`config.mk`:
```
export PLATFORM = asap7
export DESIGN_NAME = alu_host_seq_flat
export DESIGN_NICKNAME = d
export VERILOG_FILES = /design/src/rtl/alu_pkg.sv /design/src/rtl/alu_host_seq_if.sv /design/src/rtl/alu_host_resp.sv /design/src/rtl/alu_host_seq.sv /design/src/flat_wrapper.sv
export SDC_FILE = /design/constraint.sdc
export NUM_CORES = 1
export LEC_CHECK = 0
export BUFFER_PORTS_ARGS = -buffer_cell BUFx3_ASAP7_75t_R
export CORE_MARGIN = 1
export CORE_UTILIZATION = 50
export CORNER = BC
export CTS_BUF_LIST = BUFx8_ASAP7_75t_R
export DETAILED_ROUTE_END_ITERATION = 8
export HOLD_SLACK_MARGIN = 3.0
export PLACE_DENSITY = 0.84
export SKIP_CTS_REPAIR_TIMING = 1
export SLEW_MARGIN = 20
export SYNTH_ARGS = -nofsm -noshare
export SYNTH_HDL_FRONTEND = slang
export SYNTH_HIERARCHICAL = 1
export SYNTH_MINIMUM_KEEP_SIZE = 0
export SYNTH_SLANG_ARGS = --single-unit
```
`constraint.sdc`:
```
# times in ps, capacitances in fF
create_clock -name CLK -period 200 [get_ports CLK]
set_input_delay 50 -clock CLK [delete_from_list [all_inputs] [get_ports CLK]]
set_output_delay 50 -clock CLK [all_outputs]
set_load 3 [all_outputs]
```
`src/rtl/alu_pkg.sv`:
```
// rtl/alu_pkg.sv - shared op encodings, host FSM states and width for the ALU host sequencer
package alu_pkg;

    localparam int W = 8;

    typedef enum logic [1:0] {
        OP_ADD = 2'b00,
        OP_SUB = 2'b01,
        OP_MUL = 2'b10,
        OP_DIV = 2'b11
    } alu_op_e;

    typedef enum logic [3:0] {
        ST_IDLE,
        ST_START,
        ST_GAP,
        ST_LD0,
        ST_LD1,
        ST_LD2,
        ST_WAIT,
        ST_ALU_CLR,
        ST_RESP
    } host_state_e;

    function automatic logic op_is_addsub(alu_op_e op);
        return (op == OP_ADD) || (op == OP_SUB);
    endfunction

endpackage

```
`src/rtl/alu_host_seq_if.sv`:
```
// rtl/alu_host_seq_if.sv - request/response handshakes and ALU bus of the host sequencer
interface alu_host_seq_if #(parameter int W = alu_pkg::W);

    logic         req_valid;
    logic         req_ready;
    logic [1:0]   req_op;
    logic [W-1:0] req_w0;
    logic [W-1:0] req_w1;
    logic [W-1:0] req_w2;
    logic         rsp_valid;
    logic         rsp_ready;
    logic [W-1:0] rsp_hi;
    logic [W-1:0] rsp_lo;
    logic         rsp_err;
    logic [1:0]   alu_op;
    logic [W-1:0] alu_inbus;
    logic         alu_begin;
    logic         alu_rst;
    logic [W-1:0] alu_outbus;
    logic         alu_c7;
    logic         alu_c8;

    // slave is the sequencer itself; master is the datapath master plus the ALU instance
    modport slave (
        input  req_valid, req_op, req_w0, req_w1, req_w2, rsp_ready,
        input  alu_outbus, alu_c7, alu_c8,
        output req_ready, rsp_valid, rsp_hi, rsp_lo, rsp_err,
        output alu_op, alu_inbus, alu_begin, alu_rst
    );

    modport master (
        output req_valid, req_op, req_w0, req_w1, req_w2, rsp_ready,
        output alu_outbus, alu_c7, alu_c8,
        input  req_ready, rsp_valid, rsp_hi, rsp_lo, rsp_err,
        input  alu_op, alu_inbus, alu_begin, alu_rst
    );

endinterface

```
`src/rtl/alu_host_resp.sv`:
```
// rtl/alu_host_resp.sv - result capture registers with op-dependent hi/lo mapping
module alu_host_resp
    import alu_pkg::*;
#(
    parameter int W = alu_pkg::W
) (
    input  logic         clk,
    input  logic         rst_n,
    input  logic         clr,
    input  logic         cap_a,
    input  logic         cap_q,
    input  logic         abort,
    input  alu_op_e      op,
    input  logic [W-1:0] outbus,
    output logic [W-1:0] hi,
    output logic [W-1:0] lo,
    output logic         err
);

    logic [W-1:0] hi_q, hi_d;
    logic [W-1:0] lo_q, lo_d;
    logic         err_q, err_d;

    // add/sub leave their result in A, so A lands in lo and hi stays zero
    always_comb begin
        hi_d  = hi_q;
        lo_d  = lo_q;
        err_d = err_q;
        if (clr || abort) begin
            hi_d  = '0;
            lo_d  = '0;
            err_d = abort;
        end else begin
            if (cap_a) begin
                if (op_is_addsub(op)) lo_d = outbus;
                else                  hi_d = outbus;
            end
            if (cap_q && !op_is_addsub(op)) lo_d = outbus;
        end
    end

    always_ff @(posedge clk) begin
        if (!rst_n) begin
            hi_q  <= '0;
            lo_q  <= '0;
            err_q <= 1'b0;
        end else begin
            hi_q  <= hi_d;
            lo_q  <= lo_d;
            err_q <= err_d;
        end
    end

    assign hi  = hi_q;
    assign lo  = lo_q;
    assign err = err_q;

endmodule

```
`src/rtl/alu_host_seq.sv`:
```
// rtl/alu_host_seq.sv - host sequencer that loads operands onto the shared-bus ALU and returns results
module alu_host_seq
    import alu_pkg::*;
#(
    parameter int W           = alu_pkg::W,
    parameter int BGN_TO_W0   = 1,
    parameter int TIMEOUT_CYC = 64
) (
    input  logic           CLK,
    input  logic           RST_N,
    alu_host_seq_if.slave  bus
);

    localparam int CNT_W = $clog2(TIMEOUT_CYC + 1);

    host_state_e  state_q, state_d;
    logic [CNT_W-1:0] cnt_q, cnt_d;
    alu_op_e      op_q, op_d;
    logic [W-1:0] w0_q, w0_d, w1_q, w1_d, w2_q, w2_d;
    logic [W-1:0] inbus_q, inbus_d;
    logic         req_ready_q, req_ready_d;
    logic         begin_q, begin_d;
    logic         alu_rst_q, alu_rst_d;
    logic         rsp_valid_q, rsp_valid_d;
    logic         clr, cap_a, cap_q, abort;

    always_comb begin
        state_d = state_q;
        cnt_d   = cnt_q;
        op_d    = op_q;
        w0_d    = w0_q;
        w1_d    = w1_q;
        w2_d    = w2_q;
        clr     = 1'b0;
        cap_a   = 1'b0;
        cap_q   = 1'b0;
        abort   = 1'b0;
        unique case (state_q)
            ST_IDLE: if (bus.req_valid && req_ready_q) begin
                op_d    = alu_op_e'(bus.req_op);
                w0_d    = bus.req_w0;
                w1_d    = bus.req_w1;
                w2_d    = bus.req_w2;
                clr     = 1'b1;
                state_d = ST_START;
            end
            ST_START: begin
                cnt_d   = '0;
                state_d = (BGN_TO_W0 > 1) ? ST_GAP : ST_LD0;
            end
            ST_GAP: begin
                cnt_d = cnt_q + 1'b1;
                if (cnt_q == CNT_W'(BGN_TO_W0 - 2)) state_d = ST_LD0;
            end
            ST_LD0: state_d = ST_LD1;
            ST_LD1: state_d = ST_LD2;
            ST_LD2: begin
                cnt_d   = '0;
                state_d = ST_WAIT;
            end
            // c8 wins over a timeout landing in the same cycle
            ST_WAIT: begin
                cap_a = bus.alu_c7;
                if (bus.alu_c8) begin
                    cap_q   = 1'b1;
                    state_d = ST_ALU_CLR;
                end else if (CNT_W'(cnt_q + 1'b1) == CNT_W'(TIMEOUT_CYC)) begin
                    abort   = 1'b1;
                    state_d = ST_ALU_CLR;
                end
                if (cnt_q != CNT_W'(TIMEOUT_CYC)) cnt_d = cnt_q + 1'b1;
            end
            ST_ALU_CLR: state_d = ST_RESP;
            ST_RESP: if (rsp_valid_q && bus.rsp_ready) state_d = ST_IDLE;
            default: state_d = ST_IDLE;
        endcase

        req_ready_d = (state_d == ST_IDLE);
        begin_d     = (state_d == ST_START);
        alu_rst_d   = (state_d == ST_ALU_CLR);
        rsp_valid_d = (state_d == ST_RESP);
        unique case (state_d)
            ST_LD0:  inbus_d = (op_q == OP_MUL) ? '0 : w0_q;
            ST_LD1:  inbus_d = op_is_addsub(op_q) ? '0 : w1_q;
            ST_LD2:  inbus_d = w2_q;
            default: inbus_d = '0;
        endcase
    end

    always_ff @(posedge CLK) begin
        if (!RST_N) begin
            state_q     <= ST_IDLE;
            cnt_q       <= '0;
            op_q        <= OP_ADD;
            w0_q        <= '0;
            w1_q        <= '0;
            w2_q        <= '0;
            inbus_q     <= '0;
            req_ready_q <= 1'b0;
            begin_q     <= 1'b0;
            alu_rst_q   <= 1'b1;
            rsp_valid_q <= 1'b0;
        end else begin
            state_q     <= state_d;
            cnt_q       <= cnt_d;
            op_q        <= op_d;
            w0_q        <= w0_d;
            w1_q        <= w1_d;
            w2_q        <= w2_d;
            inbus_q     <= inbus_d;
            req_ready_q <= req_ready_d;
            begin_q     <= begin_d;
            alu_rst_q   <= alu_rst_d;
            rsp_valid_q <= rsp_valid_d;
        end
    end

    alu_host_resp #(.W(W)) u_resp (
        .clk    (CLK),
        .rst_n  (RST_N),
        .clr    (clr),
        .cap_a  (cap_a),
        .cap_q  (cap_q),
        .abort  (abort),
        .op     (op_q),
        .outbus (bus.alu_outbus),
        .hi     (bus.rsp_hi),
        .lo     (bus.rsp_lo),
        .err    (bus.rsp_err)
    );

    assign bus.req_ready = req_ready_q;
    assign bus.rsp_valid = rsp_valid_q;
    assign bus.alu_op    = op_q;
    assign bus.alu_inbus = inbus_q;
    assign bus.alu_begin = begin_q;
    assign bus.alu_rst   = alu_rst_q;

endmodule
```
`src/flat_wrapper.sv`:
```
// flat-port wrapper written by rule: the top's interface ports become plain ports
module alu_host_seq_flat import alu_pkg::*;
#(
    parameter int W           = alu_pkg::W,
    parameter int BGN_TO_W0   = 1,
    parameter int TIMEOUT_CYC = 64
)
  (CLK, RST_N, bus_req_valid, bus_req_op, bus_req_w0, bus_req_w1, bus_req_w2, bus_rsp_ready, bus_alu_outbus, bus_alu_c7, bus_alu_c8, bus_req_ready, bus_rsp_valid, bus_rsp_hi, bus_rsp_lo, bus_rsp_err, bus_alu_op, bus_alu_inbus, bus_alu_begin, bus_alu_rst);
  alu_host_seq_if #(.W(W)) bus_i ();
  input  logic CLK;
  input  logic RST_N;
  input wire logic [$bits(bus_i.req_valid)-1:0] bus_req_valid;
  input wire logic [$bits(bus_i.req_op)-1:0] bus_req_op;
  input wire logic [$bits(bus_i.req_w0)-1:0] bus_req_w0;
  input wire logic [$bits(bus_i.req_w1)-1:0] bus_req_w1;
  input wire logic [$bits(bus_i.req_w2)-1:0] bus_req_w2;
  input wire logic [$bits(bus_i.rsp_ready)-1:0] bus_rsp_ready;
  input wire logic [$bits(bus_i.alu_outbus)-1:0] bus_alu_outbus;
  input wire logic [$bits(bus_i.alu_c7)-1:0] bus_alu_c7;
  input wire logic [$bits(bus_i.alu_c8)-1:0] bus_alu_c8;
  output wire logic [$bits(bus_i.req_ready)-1:0] bus_req_ready;
  output wire logic [$bits(bus_i.rsp_valid)-1:0] bus_rsp_valid;
  output wire logic [$bits(bus_i.rsp_hi)-1:0] bus_rsp_hi;
  output wire logic [$bits(bus_i.rsp_lo)-1:0] bus_rsp_lo;
  output wire logic [$bits(bus_i.rsp_err)-1:0] bus_rsp_err;
  output wire logic [$bits(bus_i.alu_op)-1:0] bus_alu_op;
  output wire logic [$bits(bus_i.alu_inbus)-1:0] bus_alu_inbus;
  output wire logic [$bits(bus_i.alu_begin)-1:0] bus_alu_begin;
  output wire logic [$bits(bus_i.alu_rst)-1:0] bus_alu_rst;
  assign bus_i.req_valid = bus_req_valid;
  assign bus_i.req_op = bus_req_op;
  assign bus_i.req_w0 = bus_req_w0;
  assign bus_i.req_w1 = bus_req_w1;
  assign bus_i.req_w2 = bus_req_w2;
  assign bus_i.rsp_ready = bus_rsp_ready;
  assign bus_i.alu_outbus = bus_alu_outbus;
  assign bus_i.alu_c7 = bus_alu_c7;
  assign bus_i.alu_c8 = bus_alu_c8;
  assign bus_req_ready = bus_i.req_ready;
  assign bus_rsp_valid = bus_i.rsp_valid;
  assign bus_rsp_hi = bus_i.rsp_hi;
  assign bus_rsp_lo = bus_i.rsp_lo;
  assign bus_rsp_err = bus_i.rsp_err;
  assign bus_alu_op = bus_i.alu_op;
  assign bus_alu_inbus = bus_i.alu_inbus;
  assign bus_alu_begin = bus_i.alu_begin;
  assign bus_alu_rst = bus_i.alu_rst;
  alu_host_seq #(.W(W), .BGN_TO_W0(BGN_TO_W0), .TIMEOUT_CYC(TIMEOUT_CYC)) u_core (.CLK(CLK), .RST_N(RST_N), .bus(bus_i));
endmodule
```
==> results of run 1 <==
layout by cell type, fill, tap and decap left out, types with 5 or more instances in the layout:
master / count
AND3x1: 8
AND4x1: 5
AO21x1: 7
BUFx3: 96
BUFx6f: 7
BUFx8: 11
DFFHQNx1: 65
INVx1: 46
NAND2x1: 47
NOR2x1: 7
NOR2x2: 8
OA211x2: 41
OA21x2: 8
OA222x2: 8
OR3x1: 5
worst paths after layout:
path	start	endpoint	slack [ps]	cells past startpoint
max	u_core/state_q[1]	u_core/bus.alu_op[1]	3	7
min	bus_req_w2[7]	u_core/w2_q[7]	29	2
max reg2reg	u_core/state_q[1]	u_core/bus.alu_op[1]	3	7
min reg2reg	u_core/state_q[3]	u_core/state_q[2]	49	1
layout make-up:
cell class,count,area [µm²],area share
sequential,65,18.95,0.3585
multi-input combinational,170,18.37,0.3475
timing repair buffer,103,9.419,0.1782
inverter,45,1.997,0.03778
clock buffer,11,1.925,0.03640
tap,66,1.925,0.03640
clock inverter,5,0.2770,0.005240
per-layer routing:
layer  GRT usage  up-vias  share of wire
M4       0.03121       45          0.086
M5       0.04027        0          0.062
M6             0        0              0
M2        0.1761     1523           0.39
M7             0        -              0
M3        0.1459      165           0.46
M1             -     1205              -
where the power goes:
| part | total (mW) | switching (mW) | internal, mW | leakage (nW) |
|---|---|---|---|---|
| clock | 0.437 | 0.182 | 0.255 | 1.82 |
| sequential | 0.676 | 0.0541 | 0.621 | 10.7 |
| combinational | 0.474 | 0.231 | 0.243 | 24.1 |
| total | 1.59 | 0.467 | 1.12 | 36.6 |
registers in the layout, indices dropped and copies added, names as in the netlist:
register and cells:
u_core/bus.alu_begin 1, u_core/bus.alu_inbus 8, u_core/bus.alu_op 2, u_core/bus.alu_rst 1, u_core/bus.req_ready 1, u_core/cnt_q 7, u_core/state_q 4, u_core/u_resp/err 1
u_core/u_resp/hi 8, u_core/u_resp/lo 8, u_core/w0_q 8, u_core/w1_q 8, u_core/w2_q 8
per-stage QoR:
step / hold WS [ps] / cell area, µm² / setup TNS, ps / std cells / setup slack [ps]
after floorplan: 46.90 / 41.29 / -5.388 / 300 / -2.695
after global placement: 49.69 / 50.11 / 0 / 444 / 5.088
after detailed placement: 50.51 / 50.11 / 0 / 444 / 2.807
after CTS: 28.38 / 52.31 / 0 / 460 / 6.365
after global routing: 27.52 / 52.87 / -0.1866 / 465 / -0.1866
final: 29.48 / 52.87 / 0 / 465 / 3.075
kinds of logic (layout without fill, tap and decap cells):
logic type | after synthesis | count (layout) | synth area share
and+or+nand+nor | 95 | 95 | 0.2201
xor gates and xnor gates | 4 | 4 | 0.01603
buffers and inverters | 65 | 164 | 0.09295
AOI/OAI and AO/OA | 71 | 71 | 0.2080
DFF | 65 | 65 | 0.4630
synth_stat cells (5+ instances only):
library cell | n | area [µm²]
NOR2x1 | 7 | 0.6124
OA21x2 | 8 | 0.8165
DFFHQNx1 | 65 | 18.95
BUFx2 | 10 | 0.7290
AO21x1 | 7 | 0.6124
NAND2x1 | 47 | 4.112
INVx1 | 45 | 1.968
BUFx3 | 6 | 0.5249
NOR2x2 | 8 | 1.166
AND2x2 | 5 | 0.4374
AND3x1 | 9 | 0.7873
OA211x2 | 41 | 4.782
OR3x1 | 5 | 0.4374
OA222x2 | 8 | 1.400
AND4x1 | 6 | 0.6124
worst register-to-register path: stages, from the launching register on:
cell and delay [ps]:
DFFHQNx1 47, BUFx6f 18, NAND2x1 10, OR4x1 36, BUFx6f 20, BUFx3 21
OR2x2 18, OA211x2 25
==> metrics.cfg, run 1 <==
[status]
status = finished, final reports clean

[yosys]
async_reset_ff_frac = 0
synth_flop_cell = DFFHQNx1
yosysWarnings = 34
syn-mean-instance-area_um2 = 0.1365
syn_area_um2 = 40.94
ys_seq_area_frac = 0.4630
synth_cell_types = 28
synth_seq_cells = 65
syn-num-nets = 340
synth_cells = 300

[pwr]
power.leakage_nw = 36.58
peakVddDrop_uv = 8756
total_power_mw = 1.587
p_per_area_mw_per_mm2 = 30010

[critical_path]
cp_max_fo = 11
startpoint_type = flop
path_delay_family = simple AND/OR/NAND/NOR gates
slowest_stage = DFFHQNx1
worstSetupEndpointType = flop
cp.buffers_inverters = 3
cp_cell_sequence = BUFx6f, NAND2x1, OR4x1, BUFx6f, BUFx3, OR2x2, OA211x2
cpMostUsedCell = BUFx6f
slowest_delay_ps = 47
cp_data_required_time_ps = 236
critical_path_arrival_ps = 233
criticalPathCategory = reg2reg

[global_route]
grt_pass1_vias = 2788
grt.overflow.total = 0
grt_max_degree = 22
gr-usage-all-layers = 0.07964
grt_pass1_wl_um = 1254

[timing]
finClkSkew_ps = 2.339
hold_violations = 0
tightestPinTransition_ps = 51.45
finalMaxSlewViolations = 0
max_freq_mhz = 5078
setup_viol = 0
maxSlewHeadroom = 0.8392
min_period_over_period = 0.9846
fin_crit_ps = 196.9

[die]
num_rows = 33
fp.dieH_um = 11.05
die-area_um2 = 122.1
pin_count = 71
design.core.area_um2 = 80.35
dieWidth_um = 11.05
start_util = 0.5095

[run]
drv_cap = 0

[detailed_routing]
m2Wirelength_um = 303
wire_per_inst_um = 1.658
drc_errors = 0
dr.first_iter.drc_count = 113
dr_wl_m4_um = 66
totalWireLength_um = 771
antenna_left = 0
firstDrtPassIters = 4
wl_m3_um = 353
vias_per_cell = 6.318
vias = 2938

[clocking]
clk_pin_slew_ps = 11
htreeDepth = 3
cts_tree = built
clock_sinks = 65
cts_root_buffer = BUFx8
clk_latency_ps = 40
clockBufferDepth = 2
cts_inserted_buffers = 9

[cells_and_area]
n_antenna_cell = 0
area_delta_synth_final_pct = 29.13
nets = 434
drive_gt1_frac = 0.4912
post-route-util = 0.6580
n_fill_cell = 406

[place]
routabilityCongestion = 0.5131
io_buffers = 70
post-dp-hpwl_um = 561.4

[min_path]
hp-class = in2reg

(Power assumes the default switching activity.)
==> run 2: changes to the inputs <==
Settings changed: CELL_PAD_IN_SITES_DETAIL_PLACEMENT set to 0, CELL_PAD_IN_SITES_GLOBAL_PLACEMENT set to 1, CORE_UTILIZATION 50 to 40, PLACE_DENSITY 0.84 to 0.85.
==> run 2 against run 1 <==
Against the previous run:
- die area up 20%
- wire length rose by 0.52%
- utilization down 14 points
- largest cell class unchanged
==> metrics.cfg, run 2 (synthesized netlist as in run 1, its figures left out) <==
[detailed_routing]
vias = 2867  ; -2.4%
vias_per_cell = 6.139  ; -2.8%
antenna_left = 0  ; unchanged
dr.first_iter.drc_count = 87  ; -23%
firstDrtPassIters = 4  ; unchanged
drc_errors = 0  ; unchanged
wire_per_inst_um = 1.660  ; about the same
totalWireLength_um = 775  ; +0.52%

[global_route]
grt.overflow.total = 0  ; unchanged
grt_max_degree = 48  ; +120%
gr-usage-all-layers = 0.06737  ; -0.01227
grt_pass1_vias = 2777  ; -0.39%
grt_pass1_wl_um = 1277  ; +1.8%

[critical_path]
slowest_delay_ps = 42  ; -5 ps
slowest_stage = DFFHQNx1
cp_max_fo = 47  ; +36
cp_data_required_time_ps = 237  ; about the same
critical_path_arrival_ps = 234  ; about the same
startpoint_type = flop
worstSetupEndpointType = flop
cpMostUsedCell = BUFx6f
cp_cell_sequence = BUFx6f, NAND2x1, OR4x1, BUFx6f, BUFx4f, OA211x2
criticalPathCategory = reg2reg

[clocking]
htreeDepth = 3  ; unchanged
clk_latency_ps = 40  ; about the same
clock_sinks = 65  ; unchanged
cts_inserted_buffers = 9  ; unchanged
cts_tree = built
clockBufferDepth = 2  ; unchanged
clk_pin_slew_ps = 11  ; about the same
cts_root_buffer = BUFx8

[place]
post-dp-hpwl_um = 570.3  ; +1.6%
placed_cell_area_um2 = 50.08  ; about the same
routabilityCongestion = 0.5216  ; +1.7%
io_buffers = 70  ; unchanged
post-place-cells = 451  ; +1.6%

[timing]
finalMaxSlewViolations = 0  ; unchanged
tightestPinTransition_ps = 80.55  ; +29.10 ps
finClkSkew_ps = 2.191  ; -0.1480 ps
hold_violations = 0  ; unchanged
min_period_over_period = 0.9890  ; +0.004408
fin_crit_ps = 197.8  ; +0.8817 ps
setup_viol = 0  ; unchanged
rsz0062_at_grt = false
maxSlewHeadroom = 0.7483  ; -0.09093
max_freq_mhz = 5055  ; -0.45%

[cells_and_area]
fin_cells = 467  ; +0.43%
layout_common_cells = 92 x BUFx3, 65 x DFFHQNx1, 47 x NAND2x1
multi_input_area_um2 = 18.39  ; about the same
nets = 429  ; -1.2%
n_antenna_cell = 0  ; unchanged
final_common_cell = BUFx3
finish.instance_area_um2 = 52.39  ; -0.91%
area_delta_synth_final_pct = 27.95
drive_gt1_frac = 0.4885  ; -0.002678
ff_latch_area_um2 = 18.95  ; unchanged
n_fill_cell = 531  ; +31%

[pwr]
peakVddDrop_uv = 7854  ; -10%
power.leakage_nw = 35.57  ; -2.8%
p_per_area_mw_per_mm2 = 29460  ; -1.8%

[die]
fp.dieH_um = 12.12  ; +9.7%
dieWidth_um = 12.12  ; +9.7%
pin_count = 71  ; unchanged
die-area_um2 = 146.8  ; +20%
design.core.area_um2 = 100.3  ; +25%
num_rows = 37  ; +12%
start_util = 0.4080  ; -0.1015

[min_path]
hp-class = in2reg

[status]
status = finished, final reports clean

[run]
drv_cap = 0  ; unchanged

-- run 2: critical path: cells and delay by family, from the launching register on --
family	cells	cell delay, ps
AOI/OAI and AO/OA	1	22
DFF	1	42
and+or+nand+nor	2	43
buffers and inverters	3	70
-- run 2: cell type report --
cell class	count	area share
sequential	65	0.3618
multi-input combinational	171	0.3510
timing repair buffer	97	0.1670
tap	74	0.04119
inverter	45	0.03785
clock buffer	11	0.03674
clock inverter	4	0.004453
-- run 2: final timing paths --
| kind | from | to | slack [ps] | cells past startpoint |
|---|---|---|---|---|
| worst max-delay path | u_core/state_q[0] | u_core/w1_q[6] | 2 | 6 |
| worst max register to register | u_core/state_q[0] | u_core/w1_q[6] | 2 | 6 |
| worst min-delay path | RST_N | u_core/cnt_q[4] | 29 | 2 |
| worst min register to register | u_core/state_q[3] | u_core/state_q[2] | 49 | 1 |
-- run 2: per-layer routing --
layer,routed length (µm),track usage,up-vias,share of wire
M7,0,0,-,0
M6,0,0,0,0
M5,46,0.03829,0,0.059
M4,51,0.02243,52,0.066
M3,355,0.1225,140,0.46
M2,322,0.1495,1480,0.42
M1,-,-,1195,-
-- run 2: report_power, final --
group	internal (mW)	leakage, nW	total, mW	switching (mW)
registers	0.621	10.7	0.668	0.0467
logic	0.218	23.1	0.445	0.226
clock network	0.254	1.80	0.431	0.177
-- run 2: per-stage QoR --
stage                     hold WS, ps  total power, mW    util  setup slack [ps]  TNS, ps
after global placement          49.35            1.120  0.4991             2.333        0
after detailed placement        49.69            1.123  0.4991            0.7582        0
after global routing            27.99            1.589  0.5221            0.6162        0
after floorplan                 46.90            1.053       -            -2.695   -5.388
final                           29.15            1.543  0.5221             2.193        0
after CTS                       27.71            1.545  0.5206             3.005        0
==> run 3: changes to the inputs <==
Settings changed: CORE_UTILIZATION 40 to 44, PLACE_DENSITY 0.85 to 0.89, SYNTH_HIERARCHICAL 1 to not set, SYNTH_MINIMUM_KEEP_SIZE 0 to not set.
Clock period 200 ps to 225 ps, I/O delays scaled along.
==> run 3 against run 2 <==
Against the previous run:
- wire length shrank 4.8%
- global-route usage rose by 0.17 points
- critical path type unchanged
- die area shrank 7.8%
==> metrics.cfg, run 3 <==
[die]
die-area_um2 = 135.4  ; -7.8%
dieWidth_um = 11.64  ; -4.0%
fp.dieH_um = 11.64  ; -4.0%
pin_count = 71  ; unchanged
design.core.area_um2 = 90.32  ; -10%
num_rows = 35  ; -5.4%
start_util = 0.4523  ; +0.04428

[yosys]
synth_top_area_share = 0.4640  ; +0.0009914
synth_compound_area_frac = 0.2202  ; +0.01222
synth-simple-area-share = 0.2123  ; -0.007737
syn-num-nets = 345  ; +1.5%
synth_flop_cell = DFFHQNx1
synth_seq_cells = 65  ; unchanged
yosys.area_share.adder = 0  ; unchanged
async_reset_ff_frac = 0  ; unchanged
yosysWarnings = 1  ; -97%
netlist_top_cells_count = 65 x DFFHQNx1, 47 x NAND2x1, 42 x INVx1, 42 x OA211x2, 14 x NOR2x1
synth_comb_area_leader = compound AO/OA/AOI/OAI gates
yosysTopAreaCell = DFFHQNx1
syn_area_um2 = 40.85  ; -0.21%
synth.area.top_cells = DFFHQNx1 46%, OA211x2 12%, NAND2x1 10%, INVx1 4.5%, OAI22x1 3.2%
syn-mean-instance-area_um2 = 0.1339  ; -1.9%
synth_xor_area_frac = 0.01178  ; -0.004248
yosysMostFrequentCell = DFFHQNx1
synth_cell_types = 29  ; +3.6%
ys_seq_area_frac = 0.4640  ; +0.0009914
synth_cells = 305  ; +1.7%

[timing]
max_freq_mhz = 4838  ; -4.3%
fin_crit_ps = 206.7  ; +8.871 ps
finalMaxSlewViolations = 0  ; unchanged
tns_ps = 0  ; unchanged
hold_violations = 0  ; unchanged
setup_viol = 0  ; unchanged
maxSlewHeadroom = 0.7887  ; +0.04042
rsz0062_at_grt = false
min_period_over_period = 0.9186  ; -0.07047
tightestPinTransition_ps = 67.61  ; -12.94 ps
finClkSkew_ps = 2.390  ; +0.1987 ps

[clocking]
htreeDepth = 3  ; unchanged
clock_sinks = 65  ; unchanged
clk_latency_ps = 39  ; about the same
cts_inserted_buffers = 9  ; unchanged
cts_root_buffer = BUFx8
cts_tree = built
clockBufferDepth = 2  ; unchanged
clk_pin_slew_ps = 12  ; about the same

[detailed_routing]
firstDrtPassIters = 3  ; -1
vias = 2868  ; +0.035%
totalWireLength_um = 738  ; -4.8%
antenna_left = 0  ; unchanged
dr_wl_m4_um = 58  ; +14%
drc_errors = 0  ; unchanged
dr.first_iter.drc_count = 61  ; -30%
wl_m3_um = 319  ; -10%
wire_per_inst_um = 1.622  ; -2.3%
m2Wirelength_um = 319  ; -0.93%
vias_per_cell = 6.303  ; +2.7%

[critical_path]
rr_startpoint = u_core.cnt_q[4]
critPathLaunch = u_core.cnt_q[4]
cp_max_fo = 8  ; -83%
startpoint_type = flop
rr_worst_depth = 5  ; -1
critical_path_arrival_ps = 238  ; +3 ps
criticalPathCategory = reg2reg
worstSetupEndpointType = flop
cp_data_required_time_ps = 256  ; +20 ps

[cells_and_area]
drive_gt1_frac = 0.4364  ; -0.05219
n_fill_cell = 486  ; -8.5%
post-route-util = 0.5621  ; +0.03998
n_antenna_cell = 0  ; unchanged
area_delta_synth_final_pct = 24.27
ff_latch_area_um2 = 18.95  ; unchanged
final_common_cell = BUFx3
nets = 420  ; -2.1%
layout_common_cells = 82 x BUFx3, 65 x DFFHQNx1, 47 x NAND2x1
multi_input_area_um2 = 18.15  ; -1.3%

[global_route]
grt_max_degree = 37  ; -23%
grt.overflow.total = 0  ; unchanged
grt_pass1_wl_um = 1204  ; -5.7%
grt_pass1_vias = 2755  ; -0.79%
gr-usage-all-layers = 0.06905  ; +0.001686

[place]
io_buffers = 70  ; unchanged
post-dp-hpwl_um = 549  ; -3.7%
routabilityCongestion = 0.5143  ; -1.4%

[run]
drv_cap = 0  ; unchanged

[min_path]
worstHoldPathCells = 2  ; unchanged
hp-start = bus_req_w0[2]
hp-class = in2reg

[pwr]
power.leakage_nw = 33.45  ; -5.9%
peakVddDrop_uv = 7116  ; -9.4%
p_per_area_mw_per_mm2 = 23750  ; -19%

[status]
status = finished, final reports clean

run 3: layer usage:
| layer | GRT usage | part of all wire | vias up |
|---|---|---|---|
| M6 | 0 | 0 | 0 |
| M2 | 0.1587 | 0.43 | 1503 |
| M7 | 0 | 0 | - |
| M5 | 0.03398 | 0.056 | 0 |
| M4 | 0.02926 | 0.079 | 43 |
| M1 | - | - | 1176 |
| M3 | 0.1203 | 0.43 | 146 |
run 3: path summary, 6_finish.rpt:
path                                           endpoint  slack [ps]
worst max-delay path            u_core.bus.alu_inbus[3]          18
worst min-delay path                     u_core.w0_q[2]          36
worst min register to register        u_core.u_resp.err          51
worst max register to register  u_core.bus.alu_inbus[3]          18
run 3: worst max-delay path: stages, from the launching register on:
cell and delay [ps]:
DFFHQNx1 37, OR5x1 43, OR5x1 39, AO221x1 47, NOR2x1 13, OA21x2 17
run 3: logic make-up (layout without fill, tap and decap cells):
kind of cell    count (synthesis)  after routing
compound gates                 77             77
xor+xnor                        3              3
buf+inv                        64            144
flops                          65             65
simple gates                   96             96
run 3: power by group:
part           internal [mW]  switching, mW  total [mW]
combinational          0.131          0.130       0.261
sequential             0.516         0.0425       0.559
clock                  0.227          0.159       0.386
run 3: area by class of cell:
| type | instances | share of cell area |
|---|---|---|
| clock buffers | 11 | 0.03791 |
| repair buffers | 84 | 0.1470 |
| inverters | 44 | 0.03848 |
| well taps | 70 | 0.04021 |
| clock inverters | 5 | 0.005457 |
| multi-input cells | 176 | 0.3576 |
| flip-flops and latches | 65 | 0.3733 |
run 3: through the flow:
| step | instances | instance area [µm²] | hold slack (ps) | setup slack [ps] | power (mW) |
|---|---|---|---|---|---|
| finish | 455 | 50.77 | 35.75 | 18.32 | 1.206 |
| global route | 455 | 50.77 | 33.74 | 10.57 | 1.238 |
| CTS | 455 | 50.77 | 35.32 | 17.42 | 1.210 |
| detailed placement | 439 | 48.57 | 50.61 | 12.10 | 0.8311 |
| global placement | 439 | 48.57 | 49.08 | 15.83 | 0.8300 |
| floorplan | 305 | 40.85 | 46.64 | 19.85 | 0.7807 |
